File: config.mk
export PLATFORM = ihp-sg13g2
export DESIGN_NAME = m_sequence_rx
export DESIGN_NICKNAME = d
export VERILOG_FILES = /design/src/rtl/m_sequence_rx.sv
export SDC_FILE = /design/constraint.sdc
export NUM_CORES = 1
export LEC_CHECK = 0
export BUFFER_PORTS_ARGS = -buffer_cell sg13g2_buf_2
export CAP_MARGIN = 20
export CORE_ASPECT_RATIO = 0.5
export CORE_MARGIN = 20
export CORE_UTILIZATION = 40
export DETAILED_ROUTE_END_ITERATION = 8
export PLACE_DENSITY = 0.58
export SYNTH_ARGS = -nofsm -noshare
export SYNTH_HDL_FRONTEND = slang
export SYNTH_SLANG_ARGS = --single-unit
File: constraint.sdc
create_clock -name clkin -period 3.6 [get_ports clkin]
set_input_delay 0.36 -clock clkin [delete_from_list [all_inputs] [get_ports clkin]]
set_output_delay 0.36 -clock clkin [all_outputs]
set_load 0.03 [all_outputs]
File: src/rtl/m_sequence_rx.sv
// m_sequence_rx: m-sequence frame receiver that recovers the transmitter's shift code and counts chip errors.
// Latency: code_valid_o pulses k+2 edges after the edge accepting chip N (k = code), or 2 edges for an all-zero capture.
// Backpressure: none; the receiver never stalls chips. Chips arriving while busy in SEARCH/DONE are dropped, so the sender waits for busy_o=0.
//
// Ports:
//   clkin        - single clock, rising edge
//   rst          - synchronous active-high reset
//   chip_i       - received chip, sampled when chip_valid_i=1
//   chip_valid_i - one-cycle qualifier per chip; gaps allowed
//   sof_i        - marks chip 1 of a frame (only with chip_valid_i=1)
//   code_o       - recovered shift code, held until the next code_valid_o
//   code_valid_o - one-cycle pulse; code_o/err_cnt_o/err_o valid in that cycle
//   err_cnt_o    - chip mismatches counted in the last frame, held
//   err_o        - frame error flag (too many mismatches or all-zero phase), held
//   busy_o       - high while a frame is being received or decoded
module m_sequence_rx #(
    parameter int                N          = 63,
    parameter int                LENGTH     = $clog2(N),
    parameter logic [LENGTH-1:0] POLYNOME   = 6'b100111,
    parameter logic [LENGTH-1:0] BASE_PHASE = 6'b101010,
    parameter int                MAX_ERR    = 4
) (
    input  logic                   clkin,
    input  logic                   rst,
    input  logic                   chip_i,
    input  logic                   chip_valid_i,
    input  logic                   sof_i,
    output logic [LENGTH-1:0]      code_o,
    output logic                   code_valid_o,
    output logic [$clog2(N+1)-1:0] err_cnt_o,
    output logic                   err_o,
    output logic                   busy_o
);

    localparam int CW = $clog2(N+1);

    // Compare values are taken against the count *before* the current chip
    // is added, so "cnt == X" means "this chip is chip X+1".
    localparam logic [CW-1:0]     CNT_FILL     = CW'(LENGTH - 1);
    localparam logic [CW-1:0]     CNT_PRE_LAST = CW'(N - 1);
    localparam logic [CW-1:0]     ERR_SAT      = '1;
    localparam logic [LENGTH-1:0] IDX_LAST     = LENGTH'(N - 1);

    typedef enum logic [2:0] {
        IDLE   = 3'd0,
        LOAD   = 3'd1,
        TRACK  = 3'd2,
        SEARCH = 3'd3,
        DONE   = 3'd4
    } state_t;

    state_t            state;
    logic [LENGTH-1:0] w;            // chip window, w[0] = oldest chip
    logic [LENGTH-1:0] cap;          // transmitter initial phase
    logic [LENGTH-1:0] s;            // search LFSR
    logic [LENGTH-1:0] idx;          // number of steps s has taken from BASE_PHASE
    logic [CW-1:0]     cnt;          // chips accepted in the current frame
    logic [CW-1:0]     err_cnt;      // mismatches in the current frame
    logic              search_init;  // first SEARCH cycle loads s/idx

    logic [LENGTH-1:0] w_next;
    logic [LENGTH-1:0] s_next;
    logic              predicted;
    logic              mismatch;
    logic              cap_zero;
    logic              s_hit;
    logic              search_end;

    // Received window and search LFSR advance the same way as the transmitter:
    // the feedback bit enters at the MSB and the oldest bit leaves at bit 0.
    assign w_next     = {chip_i, w[LENGTH-1:1]};
    assign s_next     = {^(POLYNOME & s), s[LENGTH-1:1]};
    assign predicted  = ^(POLYNOME & w);
    assign mismatch   = (chip_i != predicted);
    assign cap_zero   = (cap == '0);
    assign s_hit      = (s == cap);
    // IDX_LAST without a hit cannot happen for a primitive polynomial; it is a
    // guard so a mismatched POLYNOME/BASE_PHASE cannot lock the block in SEARCH.
    assign search_end = cap_zero || s_hit || (idx == IDX_LAST);

    always_ff @(posedge clkin) begin
        if (rst) begin
            state        <= IDLE;
            w            <= '0;
            cap          <= '0;
            s            <= '0;
            idx          <= '0;
            cnt          <= '0;
            err_cnt      <= '0;
            search_init  <= 1'b0;
            code_o       <= '0;
            code_valid_o <= 1'b0;
            err_cnt_o    <= '0;
            err_o        <= 1'b0;
            busy_o       <= 1'b0;
        end else begin
            code_valid_o <= 1'b0;

            case (state)
                IDLE: begin
                    if (chip_valid_i && sof_i) begin
                        w       <= w_next;
                        cnt     <= CW'(1);
                        err_cnt <= '0;
                        state   <= LOAD;
                        busy_o  <= 1'b1;
                    end
                end

                LOAD, TRACK: begin
                    if (chip_valid_i) begin
                        w <= w_next;
                        if (sof_i) begin
                            // A new start-of-frame abandons the current frame.
                            cnt     <= CW'(1);
                            err_cnt <= '0;
                            state   <= LOAD;
                        end else begin
                            cnt <= cnt + 1'b1;
                            if (state == LOAD) begin
                                if (cnt == CNT_FILL) begin
                                    cap   <= w_next;
                                    state <= TRACK;
                                end
                            end else begin
                                if (mismatch && (err_cnt != ERR_SAT)) begin
                                    err_cnt <= err_cnt + 1'b1;
                                end
                                if (cnt == CNT_PRE_LAST) begin
                                    state       <= SEARCH;
                                    search_init <= 1'b1;
                                end
                            end
                        end
                    end
                end

                SEARCH: begin
                    if (search_init) begin
                        s           <= BASE_PHASE;
                        idx         <= '0;
                        search_init <= 1'b0;
                    end else if (search_end) begin
                        state        <= DONE;
                        code_valid_o <= 1'b1;
                        err_cnt_o    <= err_cnt;
                        code_o       <= (s_hit && !cap_zero) ? idx : '0;
                        err_o        <= cap_zero || !s_hit || (int'(err_cnt) > MAX_ERR);
                    end else begin
                        s   <= s_next;
                        idx <= idx + 1'b1;
                    end
                end

                DONE: begin
                    state  <= IDLE;
                    busy_o <= 1'b0;
                end

                default: begin
                    state  <= IDLE;
                    busy_o <= 1'b0;
                end
            endcase
        end
    end

endmodule

File: ihp-sg13g2_excerpts/config.mk
# Some lines of ihp-sg13g2/config.mk
# The design's config.mk overrides what is set with ?=.
export DONT_USE_CELLS += \
sg13g2_lgcp_1 \
sg13g2_sighold \
sg13g2_slgcp_1 \
sg13g2_dfrbp_2
export MIN_ROUTING_LAYER    ?= Metal2
export MAX_ROUTING_LAYER    ?= Metal5
File: ihp-sg13g2_excerpts/tech.lef
# Some lines of ihp-sg13g2/lef/sg13g2_tech.lef
LAYER Metal2
  TYPE ROUTING ;
  DIRECTION VERTICAL ;
  PITCH 0.48 ;
  WIDTH 0.20 ;
END Metal2
LAYER Metal3
  TYPE ROUTING ;
  DIRECTION HORIZONTAL ;
  PITCH 0.42 ;
  WIDTH 0.20 ;
END Metal3
LAYER Metal4
  TYPE ROUTING ;
  DIRECTION VERTICAL ;
  PITCH 0.48 ;
  WIDTH 0.20 ;
END Metal4
LAYER Metal5
  TYPE ROUTING ;
  DIRECTION HORIZONTAL ;
  PITCH 0.42 ;
  WIDTH 0.20 ;
END Metal5
# Some lines of ihp-sg13g2/lef/sg13g2_stdcell.lef
SITE CoreSite
  CLASS CORE ;
  SIZE 0.48 BY 3.78 ;
END CoreSite
File: ihp-sg13g2_excerpts/setRC.tcl
# Some lines of ihp-sg13g2/setRC.tcl
# Resistance in kohm and capacitance in pF, per um of wire. Final timing uses extracted values instead.
set_layer_rc -layer Metal2 -resistance 2.53519E-03 -capacitance 1.69121E-04
set_layer_rc -layer Metal3 -resistance 1.54329E-03 -capacitance 1.82832E-04
set_layer_rc -layer Metal4 -resistance 6.31424E-04 -capacitance 1.66454E-04
set_layer_rc -layer Metal5 -resistance 6.84051E-04 -capacitance 8.57431E-05
set_wire_rc -signal -resistance 2.07259E-03 -capacitance 1.73072E-04
set_wire_rc -clock -resistance 2.48603E-03 -capacitance 1.44812E-04
File: ihp-sg13g2_excerpts/cells.lib
/* Excerpt of the cell library that the flow read, with its values unchanged. It holds, for a
   selection of cell families, the type with the most total area after synthesis of run 1. Some
   cells of the worst setup path after synthesis of run 1 are included. Delay tables are given for
   some arcs of that path, cut to the rows and columns near its slews and loads. The other tables
   are samples, cut to their first index points. Everything else is left out. */
/* ihp-sg13g2/lib/sg13g2_stdcell_typ_1p20V_25C.lib */
library (sg13g2_stdcell_typ_1p20V_25C) {
  delay_model : table_lookup;
  capacitive_load_unit (1,pf);
  leakage_power_unit : "1pW";
  time_unit : "1ns";
  voltage_unit : "1V";
  input_threshold_pct_fall : 50;
  input_threshold_pct_rise : 50;
  nom_temperature : 25;
  nom_voltage : 1.2;
  output_threshold_pct_fall : 50;
  output_threshold_pct_rise : 50;
  slew_lower_threshold_pct_fall : 20;
  slew_lower_threshold_pct_rise : 20;
  slew_upper_threshold_pct_fall : 80;
  slew_upper_threshold_pct_rise : 80;
  operating_conditions (sg13g2_stdcell_typ_1p20V_25C) {
    process : 1;
    temperature : 25;
    voltage : 1.2;
  }
  lu_table_template (TIMING_DELAY_7x7ds1) {
    variable_1 : input_net_transition;
    variable_2 : total_output_net_capacitance;
  }
  power_lut_template (passive_POWER_7x1ds1) {
    variable_1 : input_transition_time;
  }
  cell (sg13g2_a21oi_1) {
    area : 9.072;
    cell_leakage_power : 114.477;
    pin (Y) {
      direction : "output";
      function : "!((A1*A2)+B1)";
      timing () {
        related_pin : "A2";
        timing_sense : negative_unate;
        timing_type : combinational;
        cell_rise (TIMING_DELAY_7x7ds1) {
          index_1 ("0.0186, 0.0966, 0.174");
          index_2 ("0.001, 0.0234");
          values ( \
            "0.0549455, 0.186451", \
            "0.0831245, 0.219637", \
            "0.100136, 0.247476" \
          );
        }
      }
    }
    pin (A1) {
      direction : "input";
      capacitance : 0.00301392;
      rise_capacitance : 0.00298592;
      fall_capacitance : 0.00304192;
    }
    pin (A2) {
      direction : "input";
      capacitance : 0.00304949;
      rise_capacitance : 0.00309582;
      fall_capacitance : 0.00300316;
    }
    pin (B1) {
      direction : "input";
      capacitance : 0.00287829;
      rise_capacitance : 0.0029488;
      fall_capacitance : 0.00280779;
    }
  }
  cell (sg13g2_buf_1) {
    area : 7.2576;
    pin (X) {
      direction : "output";
      function : "A";
      timing () {
        related_pin : "A";
        timing_sense : positive_unate;
        timing_type : combinational;
        cell_fall (TIMING_DELAY_7x7ds1) {
          index_1 ("0.0186, 0.0966");
          index_2 ("0.001, 0.0234, 0.039");
          values ( \
            "0.0526983, 0.107891, 0.142774", \
            "0.0854813, 0.142136, 0.177085" \
          );
        }
      }
    }
    pin (A) {
      direction : "input";
      capacitance : 0.00226339;
      rise_capacitance : 0.00229273;
      fall_capacitance : 0.00223405;
    }
  }
  cell (sg13g2_dfrbpq_1) {
    area : 48.9888;
    cell_leakage_power : 510.516;
    pin (Q) {
      direction : "output";
      function : "IQ";
    }
    pin (CLK) {
      direction : "input";
      capacitance : 0.00276968;
      rise_capacitance : 0.00296935;
      fall_capacitance : 0.00253673;
      internal_power () {
        rise_power (passive_POWER_7x1ds1) {
          index_1 ("0.0186, 0.0966, 0.174");
          values ( \
            "0.0110468, 0.0106605, 0.0106869" \
          );
        }
      }
    }
    pin (D) {
      direction : "input";
      capacitance : 0.00141962;
      rise_capacitance : 0.00140953;
      fall_capacitance : 0.00142972;
    }
    pin (RESET_B) {
      direction : "input";
      capacitance : 0.00508666;
      rise_capacitance : 0.00509659;
      fall_capacitance : 0.00507838;
    }
    ff (IQ,IQN) {
      clear : "RESET_B'";
      clocked_on : "CLK";
      next_state : "D";
    }
  }
  cell (sg13g2_nand2_1) {
    area : 7.2576;
    cell_leakage_power : 81.2456;
    pin (Y) {
      direction : "output";
      function : "!(A*B)";
    }
    pin (A) {
      direction : "input";
      capacitance : 0.00288593;
      rise_capacitance : 0.00292764;
      fall_capacitance : 0.00284422;
    }
    pin (B) {
      direction : "input";
      capacitance : 0.00297812;
      rise_capacitance : 0.00309603;
      fall_capacitance : 0.0028602;
    }
  }
  cell (sg13g2_nand2b_1) {
    area : 9.072;
    pin (Y) {
      direction : "output";
      function : "!(!A_N*B)";
      timing () {
        related_pin : "B";
        timing_sense : negative_unate;
        timing_type : combinational;
        cell_fall (TIMING_DELAY_7x7ds1) {
          index_1 ("0.0186, 0.0966");
          index_2 ("0.001, 0.0234, 0.039");
          values ( \
            "0.0378554, 0.132506, 0.196462", \
            "0.0611691, 0.167966, 0.232847" \
          );
        }
      }
    }
    pin (A_N) {
      direction : "input";
      capacitance : 0.00224218;
      rise_capacitance : 0.0022721;
      fall_capacitance : 0.00221226;
    }
    pin (B) {
      direction : "input";
      capacitance : 0.00302537;
      rise_capacitance : 0.00314371;
      fall_capacitance : 0.00290704;
    }
  }
  cell (sg13g2_nor2_1) {
    area : 7.2576;
    pin (Y) {
      direction : "output";
      function : "!(A+B)";
      timing () {
        related_pin : "A";
        timing_sense : negative_unate;
        timing_type : combinational;
        cell_rise (TIMING_DELAY_7x7ds1) {
          index_1 ("0.0186, 0.0966, 0.174");
          index_2 ("0.001, 0.0234");
          values ( \
            "0.0419479, 0.172917", \
            "0.0656106, 0.20404", \
            "0.078468, 0.231196" \
          );
        }
      }
    }
    pin (A) {
      direction : "input";
      capacitance : 0.00304068;
      rise_capacitance : 0.00301218;
      fall_capacitance : 0.00306918;
    }
    pin (B) {
      direction : "input";
      capacitance : 0.00291906;
      rise_capacitance : 0.00299277;
      fall_capacitance : 0.00284534;
    }
  }
  cell (sg13g2_o21ai_1) {
    area : 9.072;
    cell_leakage_power : 126.64;
    pin (Y) {
      direction : "output";
      function : "!((A1+A2)*B1)";
    }
    pin (A1) {
      direction : "input";
      capacitance : 0.00337155;
      rise_capacitance : 0.00346418;
      fall_capacitance : 0.00327892;
    }
    pin (A2) {
      direction : "input";
      capacitance : 0.0033406;
      rise_capacitance : 0.00352754;
      fall_capacitance : 0.00315366;
    }
    pin (B1) {
      direction : "input";
      capacitance : 0.00320963;
      rise_capacitance : 0.00329962;
      fall_capacitance : 0.00311964;
    }
  }
  cell (sg13g2_or3_1) {
    area : 12.7008;
    pin (X) {
      direction : "output";
      function : "(A+B+C)";
      timing () {
        related_pin : "C";
        timing_sense : positive_unate;
        timing_type : combinational;
        cell_fall (TIMING_DELAY_7x7ds1) {
          index_1 ("0.0186, 0.0966, 0.174");
          index_2 ("0.001, 0.0234");
          values ( \
            "0.11264, 0.18736", \
            "0.141305, 0.216676", \
            "0.164365, 0.241043" \
          );
        }
      }
    }
    pin (A) {
      direction : "input";
      capacitance : 0.00259423;
      rise_capacitance : 0.00260481;
      fall_capacitance : 0.00258366;
    }
    pin (B) {
      direction : "input";
      capacitance : 0.00252763;
      rise_capacitance : 0.00256438;
      fall_capacitance : 0.00249088;
    }
    pin (C) {
      direction : "input";
      capacitance : 0.00240308;
      rise_capacitance : 0.00249939;
      fall_capacitance : 0.00230678;
    }
  }
}
# Word-level counts from Yosys, hierarchy flattened
# Cells that the tools add are included.
totals:
  input_bits: 5
  register_bits: 55
  out_inout_bits: 15
classes:
  eq_ne: 21
  mux: 35
  magnitude_cmp: 1
  n_reduce_logical: 26
  bitwise_logic: 4
  n_addsub: 3
ops:
  columns: ["operator", "n"]
  rows:
  - ["$mux 6", 15]
  - ["$pmux 6 s2", 3]
  - ["$mux 3", 8]
  - ["$add 6x1->6 const B", 3]
  - ["$ne 2x2->1 const B", 8]
  - ["$reduce_and 5->1", 3]
  - ["$eq 6x6->1 const B", 2]
  - ["$reduce_xor 6->1", 2]
  - ["$pmux 3 s3", 1]
  - ["$ne 4x4->1 const B", 2]
  - ["$eq 3x2->1 const B", 2]
  - ["$eq 6x3->1 const B", 1]
  - ["$eq 6x6->1", 1]
  - ["$gt 6x3->1 const B", 1]
  - ["$logic_not 6->1", 1]
  - ["$mux 1", 6]
  - ["$ne 3x3->1 const B", 2]
  - ["$ne 6x6->1 const B", 1]
  - ["$reduce_and 3->1", 2]
  - ["$reduce_and 6->1", 1]
  - ["$reduce_or 3->1", 2]
  - ["$logic_or 1x1->1", 4]
  - ["$not 1->1", 4]
  - ["$pmux 1 s2", 2]
  - ["other kinds (8)", 13]

# Depth between registers and ports, before layout
# Gate-level depths: netlist of run 1.
depth:
  ltp_word: 8
  mapped_depth: 7
  mapped_depth_nobuf: 5

# Worst setup path after synthesis of run 1
# OpenSTA, ideal clock, no wires.
synth_timing:
  kind: "input to register"
  start: "in chip_valid_i"
  end: "reg cnt[2]"
  arrival_time_ns: 1.095
  slack_ns: 2.379
  path_stages: 6
  t_required_ns: 3.474
  path_cell_list: "nand2b_1 > or3_1 > buf_1 > nor2_1 > nand4_1 > a21oi_1"
synth_between:
  elab_chain_cells: 3
  word_cells_on_any_way: 4
  cone_classes: "eq/ne: 2; reduce/logical: 2"
synth_rtl:
  columns: ["element", "line_no", "rtl"]
  rows:
  - ["start: declaration", "26", "input logic chip_valid_i,"]
  - ["$logic_and 1x1->1", "101", "if (chip_valid_i && sof_i) begin"]
  - ["$ne 2x2->1 (no source line)", null, null]
  - ["$reduce_and 3->1 (no source line) *", null, null]
  - ["end signal: assignment", "119", "cnt <= cnt + 1'b1;"]
  - ["end: declaration", "57", "logic [CW-1:0] cnt;"]
# Mark *: on every way between the ends. The rest lies on a longest branch, timed or not.
# A chain may end at the register's enable or synchronous reset.

# Worst setup path in the final report of run 1
layout_timing:
  start: "reg s[2]"
  end: "reg err_cnt_o[3]"
layout_between:
  elab_chain_cells: 4
layout_rtl:
  columns: ["element", "line_no", "rtl"]
  rows:
  - ["start: declaration", "55", "logic [LENGTH-1:0] s;"]
  - ["start signal: assignment", "150", "s <= s_next;"]
  - ["$eq 6x6->1", "76", "assign s_hit = (s == cap);"]
  - ["$logic_or 1x1->1 (2 in series)", "79", "assign search_end = cap_zero || s_hit || (idx == IDX_LAST);"]
  - ["$reduce_and 3->1 (no source line)", null, null]
  - ["end signal: assignment", "146", "err_cnt_o <= err_cnt;"]
  - ["end: declaration", "30", "output logic [$clog2(N+1)-1:0] err_cnt_o,"]
# Every way passes these cells.

# Use of the excerpt's cells after synthesis of run 1
synth_cells_by_type:
  columns: ["cell", "n", "total_area_um2"]
  rows:
  - ["dfrbpq_1", 55, 2694.4]
  - ["a21oi_1", 43, 390.1]
  - ["o21ai_1", 37, 335.7]
  - ["nand2_1", 45, 326.6]
  - ["nor2_1", 18, 130.6]
  - ["buf_1", 17, 123.4]
  - ["nand2b_1", 12, 108.9]
  - ["or3_1", 1, 12.7]
  - ["types not in the excerpt (20)", 133, 1480.3]
  - ["total", 361, 5602.6]

# Worst setup path after synthesis of run 1, arc by arc
# OpenSTA, ideal clock, no wires.
synth_launch:
  kind: "input to register"
  port_arrival_ns: 0.3600
synth_path_arcs:
  columns: ["cell", "pins", "edges", "input_transition_ns", "load_cap_pF", "arc_delay_ns", "t_out_ns"]
  rows:
  - ["nand2b_1", "B -> Y", "rise -> fall", 0.0000, 0.0107, 0.0721, 0.4321]
  - ["or3_1", "C -> X", "fall -> fall", 0.0760, 0.0022, 0.1379, 0.5700]
  - ["buf_1", "A -> X", "fall -> fall", 0.0324, 0.0295, 0.1277, 0.6976]
  - ["nor2_1", "A -> Y", "fall -> rise", 0.0981, 0.0185, 0.1742, 0.8719]
  - ["nand4_1", "D -> Y", "rise -> fall", 0.1710, 0.0030, 0.1425, 1.0144]
  - ["a21oi_1", "A2 -> Y", "fall -> rise", 0.0825, 0.0014, 0.0805, 1.0949]
synth_capture:
  arrival_time_ns: 1.0949
  t_required_ns: 3.4737
  slack_ns: 2.3788

==> results of run 1 <==
flip-flops by register name, summed over array words and instances, names as in the netlist:
signal	flops
w	6
cnt	6
s	6
err_cnt_o	6
err_cnt	6
err_o	1
code_o	6
busy_o	1
state	3
cap	6
code_valid_o	1
search_init	1
idx	6
worst reg2reg max path, stage by stage (launching register included):
cell,delay (ns)
dfrbpq_1,0.23
xnor2_1,0.12
nand4_1,0.30
o21ai_1,0.42
buf_1,0.24
nand3_1,0.14
a21oi_1,0.09
metrics by stage:
| stage | instance area (sq um) | hold WS (ns) | utilization | total power (W) |
|---|---|---|---|---|
| floorplan | 5995 | 0.2832 | - | 0.0009099 |
| global placement | 6191 | 0.2908 | 0.4669 | 0.0009272 |
| detailed placement | 6191 | 0.2937 | 0.4669 | 0.0009285 |
| CTS | 6408 | 0.3034 | 0.4833 | 0.001266 |
| global route | 6408 | 0.3229 | 0.4833 | 0.001298 |
| finish | 6408 | 0.2999 | 0.4833 | 0.001253 |
Yosys cell counts:
master    instances
a21o_1            2
a21oi_1          43
a221oi_1         10
a22oi_1           6
and2_1            9
and3_1            4
and4_1            6
buf_1            17
buf_2             3
dfrbpq_1         55
inv_1            14
mux2_1            7
nand2_1          45
nand2b_1         12
nand3_1          11
nand3b_1          6
nand4_1           6
nor2_1           18
nor2b_1           8
nor3_1           14
nor4_1            9
nor4_2            1
o21ai_1          37
or2_1             1
or3_1             1
tiehi             1
xnor2_1          12
xor2_1            3
cell type report:
cell class                      count  area [sq um]  area share
Clock buffer                        9         212.3     0.03313
Sequential cell                    55          2694      0.4204
Inverter                           14         76.20     0.01189
Multi-Input combinational cell    271          2674      0.4173
Timing Repair Buffer               43         346.6     0.05408
Tie cell                           55         399.2     0.06229
Clock inverter                      1         5.443   0.0008494
worst min path at each step:
stage / cells past startpoint / slack, ns / start / to
after floorplan: 2 / 0.28 / w[4]$_SDFFE_PP0P_ / w[3]$_SDFFE_PP0P_
after global placement: 2 / 0.29 / code_o[1]$_SDFFE_PP0P_ / code_o[1]$_SDFFE_PP0P_
after detailed placement: 2 / 0.29 / err_o$_SDFFE_PP0P_ / err_o$_SDFFE_PP0P_
after CTS: 2 / 0.30 / err_o$_SDFFE_PP0P_ / err_o$_SDFFE_PP0P_
after global routing: 2 / 0.32 / err_o$_SDFFE_PP0P_ / err_o$_SDFFE_PP0P_
final: 2 / 0.30 / err_o$_SDFFE_PP0P_ / err_o$_SDFFE_PP0P_
cell families after synthesis:
family	after synthesis
AND/OR/NAND/NOR	151
AO/OA/AOI/OAI	98
flip-flops	55
buffers and inverters	34
XOR/XNOR	15
multiplexers	7
other	1
routing by layer:
metal	vias up	GRT usage	wire, um
Metal5	-	0	0
Metal4	0	0.001899	247
Metal3	55	0.09214	4621
Metal2	1212	0.1255	4998
Metal1	1441	-	-
power by group:
part | switching [W] | internal [W]
Combinational | 0.0000439 | 0.0000234
Sequential | 0.0000110 | 0.000843
Clock | 0.000146 | 0.000185
Total | 0.000201 | 0.00105
==> results.py, run 1 <==
metrics = {
    "status": {
        "status": "finished, final reports clean",
    },
    "placement": {
        "port_buffers": 19,
        "hpwl_um": 7511,
        "dpl.cell_count": 438,
        "place_ws_ns": 1.961,
        "place.gp.congestion": 0.4649,
    },
    "global_routing": {
        "grt_max_degree": 9,
        "track_usage": 0.05400,
        "grt_pass1_vias": 2804,
        "grt_first_pass_wirelength_um": 16490,
        "antenna_found_initial": 0,
        "grt_overflow_total": 0,
    },
    "yosys": {
        "synth_compound_area_frac": 0.1716,
        "synth_top_area_share": 0.4809,
        "yosysWarnings": 1,
        "yosys-top-cells-area": "dfrbpq_1 (48%), a21oi_1 (7.0%), o21ai_1 (6.0%)",
        "synth_seq_cells": 55,
        "synthSimpleGateAreaFrac": 0.2442,
        "synth.area.mux_share": 0.02267,
        "avgSynthCellArea_sq_um": 15.52,
        "synth_xor_xnor_area_share": 0.03886,
        "syn_area_sq_um": 5603,
        "synth_comb_area_leader": "simple AND/OR/NAND/NOR gates",
        "synth_top_area_cell": "dfrbpq_1",
        "ys_seq_area_frac": 0.4809,
        "synthCells": 361,
        "synth_cell_types": 28,
    },
    "drt": {
        "routed_wl_um": 9867,
        "drtIter0Drc": 127,
        "drc": 0,
        "via_per_inst": 6.045,
        "wire_per_inst_um": 22.02,
        "vias": 2708,
        "drt-pass1-iter-count": 4,
        "postRouteAntennaNets": 0,
    },
    "worst_setup_path": {
        "critPathSlowestCell": "o21ai_1",
        "path_delay_family": "compound AO/OA/AOI/OAI gates",
        "cp-start-kind": "flop",
        "cp-startpoint": "s[2]$_SDFFE_PP0P_",
        "slowest_delay_ns": 0.42,
        "required_ns": 3.65,
        "r2r-end": "err_cnt_o[3]$_SDFFE_PP0P_",
        "crit_end": "err_cnt_o[3]$_SDFFE_PP0P_",
        "path_depth": 6,
        "critPathKind": "reg -> reg",
        "reg2reg_from": "s[2]$_SDFFE_PP0P_",
        "r2r_setup_slack_ns": 1.92,
        "worstPathArrival_ns": 1.73,
        "cp-end-kind": "flop",
        "crit_chain": "xnor2_1 > nand4_1 > o21ai_1 > buf_1 > nand3_1 > a21oi_1",
        "rr_worst_depth": 6,
        "path_buf_inv": 1,
        "cp_max_fo": 8,
    },
    "clock_network": {
        "cts-buffers-inserted": 9,
        "clock_path_buffers": 2,
        "hold_buffers": 0,
        "cts_tree": "built",
        "clock_latency_ns": 0.18,
        "postCtsSetupRepairBufs": 0,
        "cts.clk_slew.worst_paths_ns": 0.03,
        "cts_root_buf": "buf_8",
        "htreeDepth": 3,
        "clock-sinks": 55,
        "cts.repair.resized": 0,
    },
    "sta": {
        "drv_fanout": 0,
        "maxSlewViolCount": 0,
        "rsz0062_at_grt": "false",
        "fmax_mhz": 596.0,
        "relSlewSlack": 0.7972,
        "hold_violations": 0,
        "period_share": 0.4661,
        "worstMarginPinSlew_ns": 0.5085,
        "setup_viol": 0,
        "finalClockSkew_ns": 0.002843,
        "finalWorstSetupSlack_ns": 1.922,
        "finalCriticalPeriod_ns": 1.678,
        "totalNegativeSetupSlack_ns": 0,
    },
    "floorplanning": {
        "rows": 21,
        "taps": 0,
        "die_y_um": 123.7,
        "dieArea_sq_um": 25650,
        "start_util": 0.4226,
        "die_w_um": 207.4,
        "ios": 20,
        "core-area_sq_um": 13260,
    },
    "cells_and_area": {
        "layout_common_cells": "dfrbpq_1 (55), tiehi (55), nand2_1 (45), a21oi_1 (43), o21ai_1 (37)",
        "areaGrowthSynthToFinish_pct": 14.38,
        "layout.nets": 454,
        "fillers": 795,
        "antenna_cells": 0,
        "final_cells": 448,
        "drive_gt1_frac": 0.06473,
    },
    "power_and_ir_drop": {
        "vdd_drop_max_mv": 1.421,
        "powerDensity_nw_per_um2": 195.5,
        "leakagePower_nw": 447.9,
    },
    "min_path": {
        "hold_path_class": "reg -> reg",
    },
    "run": {
        "cap_viol_max_count": 0,
    },
}
(Power assumes the default switching activity.)
==> run 2, diff against run 1 <==
--- a/config.mk
+++ b/config.mk
@@ -11,7 +11,7 @@
 export CORE_MARGIN = 20
 export CORE_UTILIZATION = 40
 export DETAILED_ROUTE_END_ITERATION = 8
-export PLACE_DENSITY = 0.58
+export PLACE_DENSITY = 0.6
 export SYNTH_ARGS = -nofsm -noshare
 export SYNTH_HDL_FRONTEND = slang
 export SYNTH_SLANG_ARGS = --single-unit
==> constraint.sdc (replaced) <==
create_clock -name clkin -period 1.5 [get_ports clkin]
set_input_delay 0.15 -clock clkin [delete_from_list [all_inputs] [get_ports clkin]]
set_output_delay 0.15 -clock clkin [all_outputs]
set_load 0.03 [all_outputs]
==> run 2 against run 1 <==
Sequential share of layout area shrank 0.78 points. Critical path type unchanged. Fmax grew 20%. Critical path depth grew 1.
==> results.py, run 2 (synthesized netlist as in run 1, its figures left out) <==
metrics = {
    "power_and_ir_drop": {
        "powerDensity_nw_per_um2": 460.6,
        "leakagePower_nw": 439.2,
        "vdd_drop_max_mv": 3.942,
    },
    "global_routing": {
        "track_usage": 0.05324,
        "grt_overflow_total": 0,
        "grt_pass1_vias": 2814,
        "grt_first_pass_wirelength_um": 16430,
        "antenna_found_initial": 0,
        "grt_max_degree": 9,
    },
    "clock_network": {
        "clock_latency_ns": 0.17,
        "cts_root_buf": "buf_8",
        "cts-buffers-inserted": 9,
        "cts.clk_slew.worst_paths_ns": 0.03,
        "clock_path_buffers": 2,
        "hold_buffers": 0,
        "cts_tree": "built",
        "clock-sinks": 55,
        "htreeDepth": 3,
    },
    "placement": {
        "port_buffers": 19,
        "hpwl_um": 7694,
        "place_area_sq_um": 6281,
        "place.gp.congestion": 0.4590,
    },
    "drt": {
        "wire_per_inst_um": 21.49,
        "drtIter0Drc": 98,
        "routed_wl_um": 9970,
        "vias": 2821,
        "via_per_inst": 6.080,
        "postRouteAntennaNets": 0,
        "drt-pass1-iter-count": 4,
        "drc": 0,
    },
    "cells_and_area": {
        "layout.nets": 470,
        "drive_gt1_frac": 0.06897,
        "multi_input_area_sq_um": 2674,
        "areaGrowthSynthToFinish_pct": 16.55,
        "antenna_cells": 0,
        "fillers": 812,
        "layout_common_cells": "dfrbpq_1 (55), tiehi (55), nand2_1 (45), a21oi_1 (43)",
        "seqCellArea_sq_um": 2694,
        "design_area_sq_um": 6530,
    },
    "worst_setup_path": {
        "path_delay_family": "compound AO/OA/AOI/OAI gates",
        "critPathSlowestCell": "a221oi_1",
        "path_buf_inv": 2,
        "required_ns": 1.54,
        "cp-start-kind": "flop",
        "r2r_setup_slack_ns": 0.10,
        "cp-end-kind": "flop",
        "cp_max_fo": 8,
        "slowest_delay_ns": 0.24,
        "crit_chain": "xnor2_1 > and2_1 > a221oi_1 > buf_2 > buf_1 > o21ai_1 > a21oi_1",
        "worstPathArrival_ns": 1.44,
        "critPathKind": "reg -> reg",
    },
    "floorplanning": {
        "start_util": 0.4226,
        "rows": 21,
        "die_w_um": 207.4,
        "dieArea_sq_um": 25650,
        "die_y_um": 123.7,
        "taps": 0,
        "ios": 20,
        "core-area_sq_um": 13260,
    },
    "sta": {
        "maxSlewViolCount": 0,
        "fmax_mhz": 714.6,
        "drv_fanout": 0,
        "period_share": 0.9329,
        "setup_viol": 0,
        "relSlewSlack": 0.8312,
        "hold_violations": 0,
        "rsz0062_at_grt": "false",
        "worstMarginPinSlew_ns": 0.4232,
        "totalNegativeSetupSlack_ns": 0,
        "finalClockSkew_ns": 0.003692,
        "finalCriticalPeriod_ns": 1.399,
    },
    "status": {
        "status": "finished, final reports clean",
    },
    "run": {
        "cap_viol_max_count": 0,
    },
    "min_path": {
        "hold_path_class": "in -> reg",
    },
}
[run 2: area by class of cell]
cell class | instances | area share
sequential | 55 | 0.4126
tie | 55 | 0.06113
multi-input combinational | 271 | 0.4096
clock buffer | 9 | 0.03251
timing repair buffer | 59 | 0.07169
clock inverter | 1 | 0.0008336
inverter | 14 | 0.01167
[run 2: final timing paths]
| kind | from | endpoint | cells after the start |
|---|---|---|---|
| max | s[5]$_SDFFE_PP0P_ | code_o[2]$_SDFFE_PP0P_ | 7 |
| min | rst | err_cnt_o[5]$_SDFFE_PP0P_ | 2 |
| max reg2reg | s[5]$_SDFFE_PP0P_ | code_o[2]$_SDFFE_PP0P_ | 7 |
| min reg2reg | code_o[1]$_SDFFE_PP0P_ | code_o[1]$_SDFFE_PP0P_ | 2 |
[run 2: through the flow]
step | util | total power, W | worst slack (ns) | std cells | hold slack (ns)
floorplan | - | 0.002184 | 0.2858 | 415 | 0.2558
global placement | 0.4737 | 0.002229 | 0.08613 | 450 | 0.2894
detailed placement | 0.4737 | 0.002233 | 0.08466 | 450 | 0.2951
CTS | 0.4901 | 0.003038 | 0.06514 | 460 | 0.1456
global route | 0.4925 | 0.003111 | 0.01100 | 464 | 0.1582
finish | 0.4925 | 0.003008 | 0.1006 | 464 | 0.1578
[run 2: what timing repair did]
action                                  4_1_cts  5_1_grt
endpoints found under the setup margin        0       12
setup buffers                                 0        4
resized for setup                             0        1
[run 2: worst reg2reg max path: stages (launching register included)]
cell	delay, ns
dfrbpq_1	0.23
xnor2_1	0.13
and2_1	0.12
a221oi_1	0.24
buf_2	0.18
buf_1	0.19
o21ai_1	0.10
a21oi_1	0.08
[run 2: layer usage]
metal	up-vias	track usage	share of wire	routed length, um
Metal1	1475	-	-	-
Metal2	1279	0.1239	0.51	5090
Metal3	63	0.09214	0.47	4638
Metal4	4	0	0.022	217
Metal5	-	0	0.0024	24
[run 2: report_power, final]
group	internal [W]	switching [W]	total (W)
clock	0.000444	0.000346	0.000791
combinational	0.0000583	0.000108	0.000166
sequential	0.00202	0.0000277	0.00205
total	0.00253	0.000481	0.00301
==> run 3, diff against run 2 <==
--- a/config.mk
+++ b/config.mk
@@ -12,6 +12,7 @@
 export CORE_UTILIZATION = 40
 export DETAILED_ROUTE_END_ITERATION = 8
 export PLACE_DENSITY = 0.6
+export REMOVE_ABC_BUFFERS = 1
 export SYNTH_ARGS = -nofsm -noshare
 export SYNTH_HDL_FRONTEND = slang
 export SYNTH_SLANG_ARGS = --single-unit
==> run 3 against run 2 <==
Sequential share of layout area up 0.17 points. Setup slack improved by 0.074 ns. Count of clock-buffer cells in the layout unchanged. Clock skew is 0.0021 ns higher. Critical path depth is 1 lower. Clock power increased by 0.6%. Largest cell class unchanged. Largest power group unchanged.
==> results.py, run 3 (synthesized netlist as in run 1, its figures left out) <==
metrics = {
    "floorplanning": {
        "core-area_sq_um": 13260,
        "start_util": 0.4226,
        "die_w_um": 207.4,
        "rows": 21,
        "die_y_um": 123.7,
        "taps": 0,
        "dieArea_sq_um": 25650,
        "ios": 20,
    },
    "cells_and_area": {
        "antenna_cells": 0,
        "multi_input_area_sq_um": 2674,
        "seqCellArea_sq_um": 2694,
        "fillers": 793,
        "layout_common_cells": "dfrbpq_1 (55), tiehi (55), nand2_1 (45), a21oi_1 (43), o21ai_1 (37)",
        "areaGrowthSynthToFinish_pct": 16.06,
        "drive_gt1_frac": 0.07174,
        "final_core_util": 0.4904,
        "layout.nets": 466,
    },
    "global_routing": {
        "grt_most_used_layer": "Metal2",
        "grt_max_degree": 9,
        "grt_util_metal4": 0,
        "track_usage": 0.05351,
        "use_metal3": 0.09052,
        "grt_use_metal2": 0.1272,
        "grt_first_pass_wirelength_um": 16530,
        "grt_overflow_total": 0,
        "antenna_found_initial": 0,
        "grt_pass1_vias": 2818,
    },
    "sta": {
        "maxSlewViolCount": 0,
        "hold_violations": 0,
        "relSlewSlack": 0.8621,
        "period_share": 0.8839,
        "setup_viol": 0,
        "fmax_mhz": 754.3,
        "finalClockSkew_ns": 0.005778,
        "worstMarginPinSlew_ns": 0.3457,
        "finalCriticalPeriod_ns": 1.326,
        "rsz0062_at_grt": "false",
        "drv_fanout": 0,
        "totalNegativeSetupSlack_ns": 0,
    },
    "clock_network": {
        "clock_path_buffers": 2,
        "hold_buffers": 0,
        "cts.repair.resized": 0,
        "cts.clk_slew.worst_paths_ns": 0.03,
        "clock_latency_ns": 0.18,
        "clock-sinks": 55,
        "cts_tree": "built",
        "htreeDepth": 3,
        "postCtsSetupRepairBufs": 0,
        "cts-buffers-inserted": 9,
        "cts_root_buf": "buf_8",
    },
    "placement": {
        "hpwl_um": 7803,
        "place.gp.congestion": 0.4552,
        "port_buffers": 19,
    },
    "worst_setup_path": {
        "path_depth": 6,
        "slowest_delay_ns": 0.25,
        "cp-start-kind": "flop",
        "r2r_setup_slack_ns": 0.17,
        "critPathKind": "reg -> reg",
        "cp-end-kind": "flop",
        "cp-startpoint": "cnt[0]$_SDFFE_PP0P_",
        "required_ns": 1.55,
        "r2r-end": "cap[0]$_SDFFE_PP0P_",
        "cpMostUsedCell": "and4_1",
        "path_delay_family": "simple AND/OR/NAND/NOR gates",
        "worstPathArrival_ns": 1.38,
        "crit_chain": "nor2b_1 > and4_1 > and4_1 > buf_1 > nand2b_1 > a21oi_1",
        "crit_end": "cap[0]$_SDFFE_PP0P_",
        "path_buf_inv": 1,
        "cp_max_fo": 7,
        "reg2reg_from": "cnt[0]$_SDFFE_PP0P_",
        "critPathSlowestCell": "dfrbpq_1",
        "rr_worst_depth": 6,
    },
    "drt": {
        "wire_per_inst_um": 21.53,
        "via_per_inst": 5.933,
        "metal2_length_um": 5241,
        "drtIter0Drc": 153,
        "vias": 2729,
        "metal3_length_um": 4542,
        "drc": 0,
        "postRouteAntennaNets": 0,
        "drt-pass1-iter-count": 4,
        "dr_wl_metal4_um": 102,
        "routed_wl_um": 9902,
    },
    "status": {
        "status": "finished, final reports clean",
    },
    "power_and_ir_drop": {
        "leakagePower_nw": 443.2,
        "powerDensity_nw_per_um2": 463.6,
        "power_w": 0.003014,
        "vdd_drop_max_mv": 5.950,
    },
    "run": {
        "cap_viol_max_count": 0,
    },
    "min_path": {
        "hold_path_class": "in -> reg",
    },
}
## run 3: cell count changes in the layout (fill, tap and decap cells not counted)
cell   change
buf_2      +1
buf_1      -5
## run 3: worst min-delay path by stage
stage,from,endpoint,slack [ns],cells past startpoint
6_report,rst,err_cnt_o[5]$_SDFFE_PP0P_,0.14,2
5_1_grt,rst,err_cnt_o[5]$_SDFFE_PP0P_,0.15,2
4_1_cts,rst,err_cnt_o[5]$_SDFFE_PP0P_,0.14,2
3_5_place_dp,err_o$_SDFFE_PP0P_,err_o$_SDFFE_PP0P_,0.29,2
3_3_place_gp,code_o[2]$_SDFFE_PP0P_,code_o[2]$_SDFFE_PP0P_,0.29,2
2_1_floorplan,rst,cap[0]$_SDFFE_PP0P_,0.20,1
## run 3: through the flow
stage | cell area [sq um] | hold WS (ns) | instances | setup WS (ns)
detailed placement | 6278 | 0.2931 | 449 | 0.1298
global placement | 6278 | 0.2898 | 449 | 0.1857
CTS | 6496 | 0.1362 | 459 | 0.1161
finish | 6503 | 0.1447 | 460 | 0.1742
global route | 6503 | 0.1455 | 460 | 0.03924
floorplan | 5844 | 0.2027 | 395 | -0.2317
## run 3: cell type report
| class | count | area share |
|---|---|---|
| tie | 55 | 0.06138 |
| clock buffer | 9 | 0.03265 |
| inverter | 14 | 0.01172 |
| clock inverter | 1 | 0.0008371 |
| sequential | 55 | 0.4143 |
| multi-input combinational | 271 | 0.4113 |
| timing repair buffer | 55 | 0.06780 |
## run 3: metal layers
metal | vias to the layer above | part of all wire
Metal1 | 1469 | -
Metal2 | 1233 | 0.53
Metal3 | 25 | 0.46
Metal4 | 2 | 0.010
Metal5 | - | 0.0015
## run 3: where the power goes
| part | internal [W] | switching, W | total [W] |
|---|---|---|---|
| logic | 0.0000584 | 0.000108 | 0.000166 |
| clock network | 0.000444 | 0.000352 | 0.000796 |
| registers | 0.00202 | 0.0000281 | 0.00205 |
| total | 0.00253 | 0.000488 | 0.00301 |
## run 3: worst register-to-register path: cells and delay by family (launching register included)
| kind | cells | stage delay (ns) |
|---|---|---|
| simple gates | 4 | 0.74 |
| buf+inv | 1 | 0.16 |
| compound gates | 1 | 0.06 |
| flops | 1 | 0.25 |
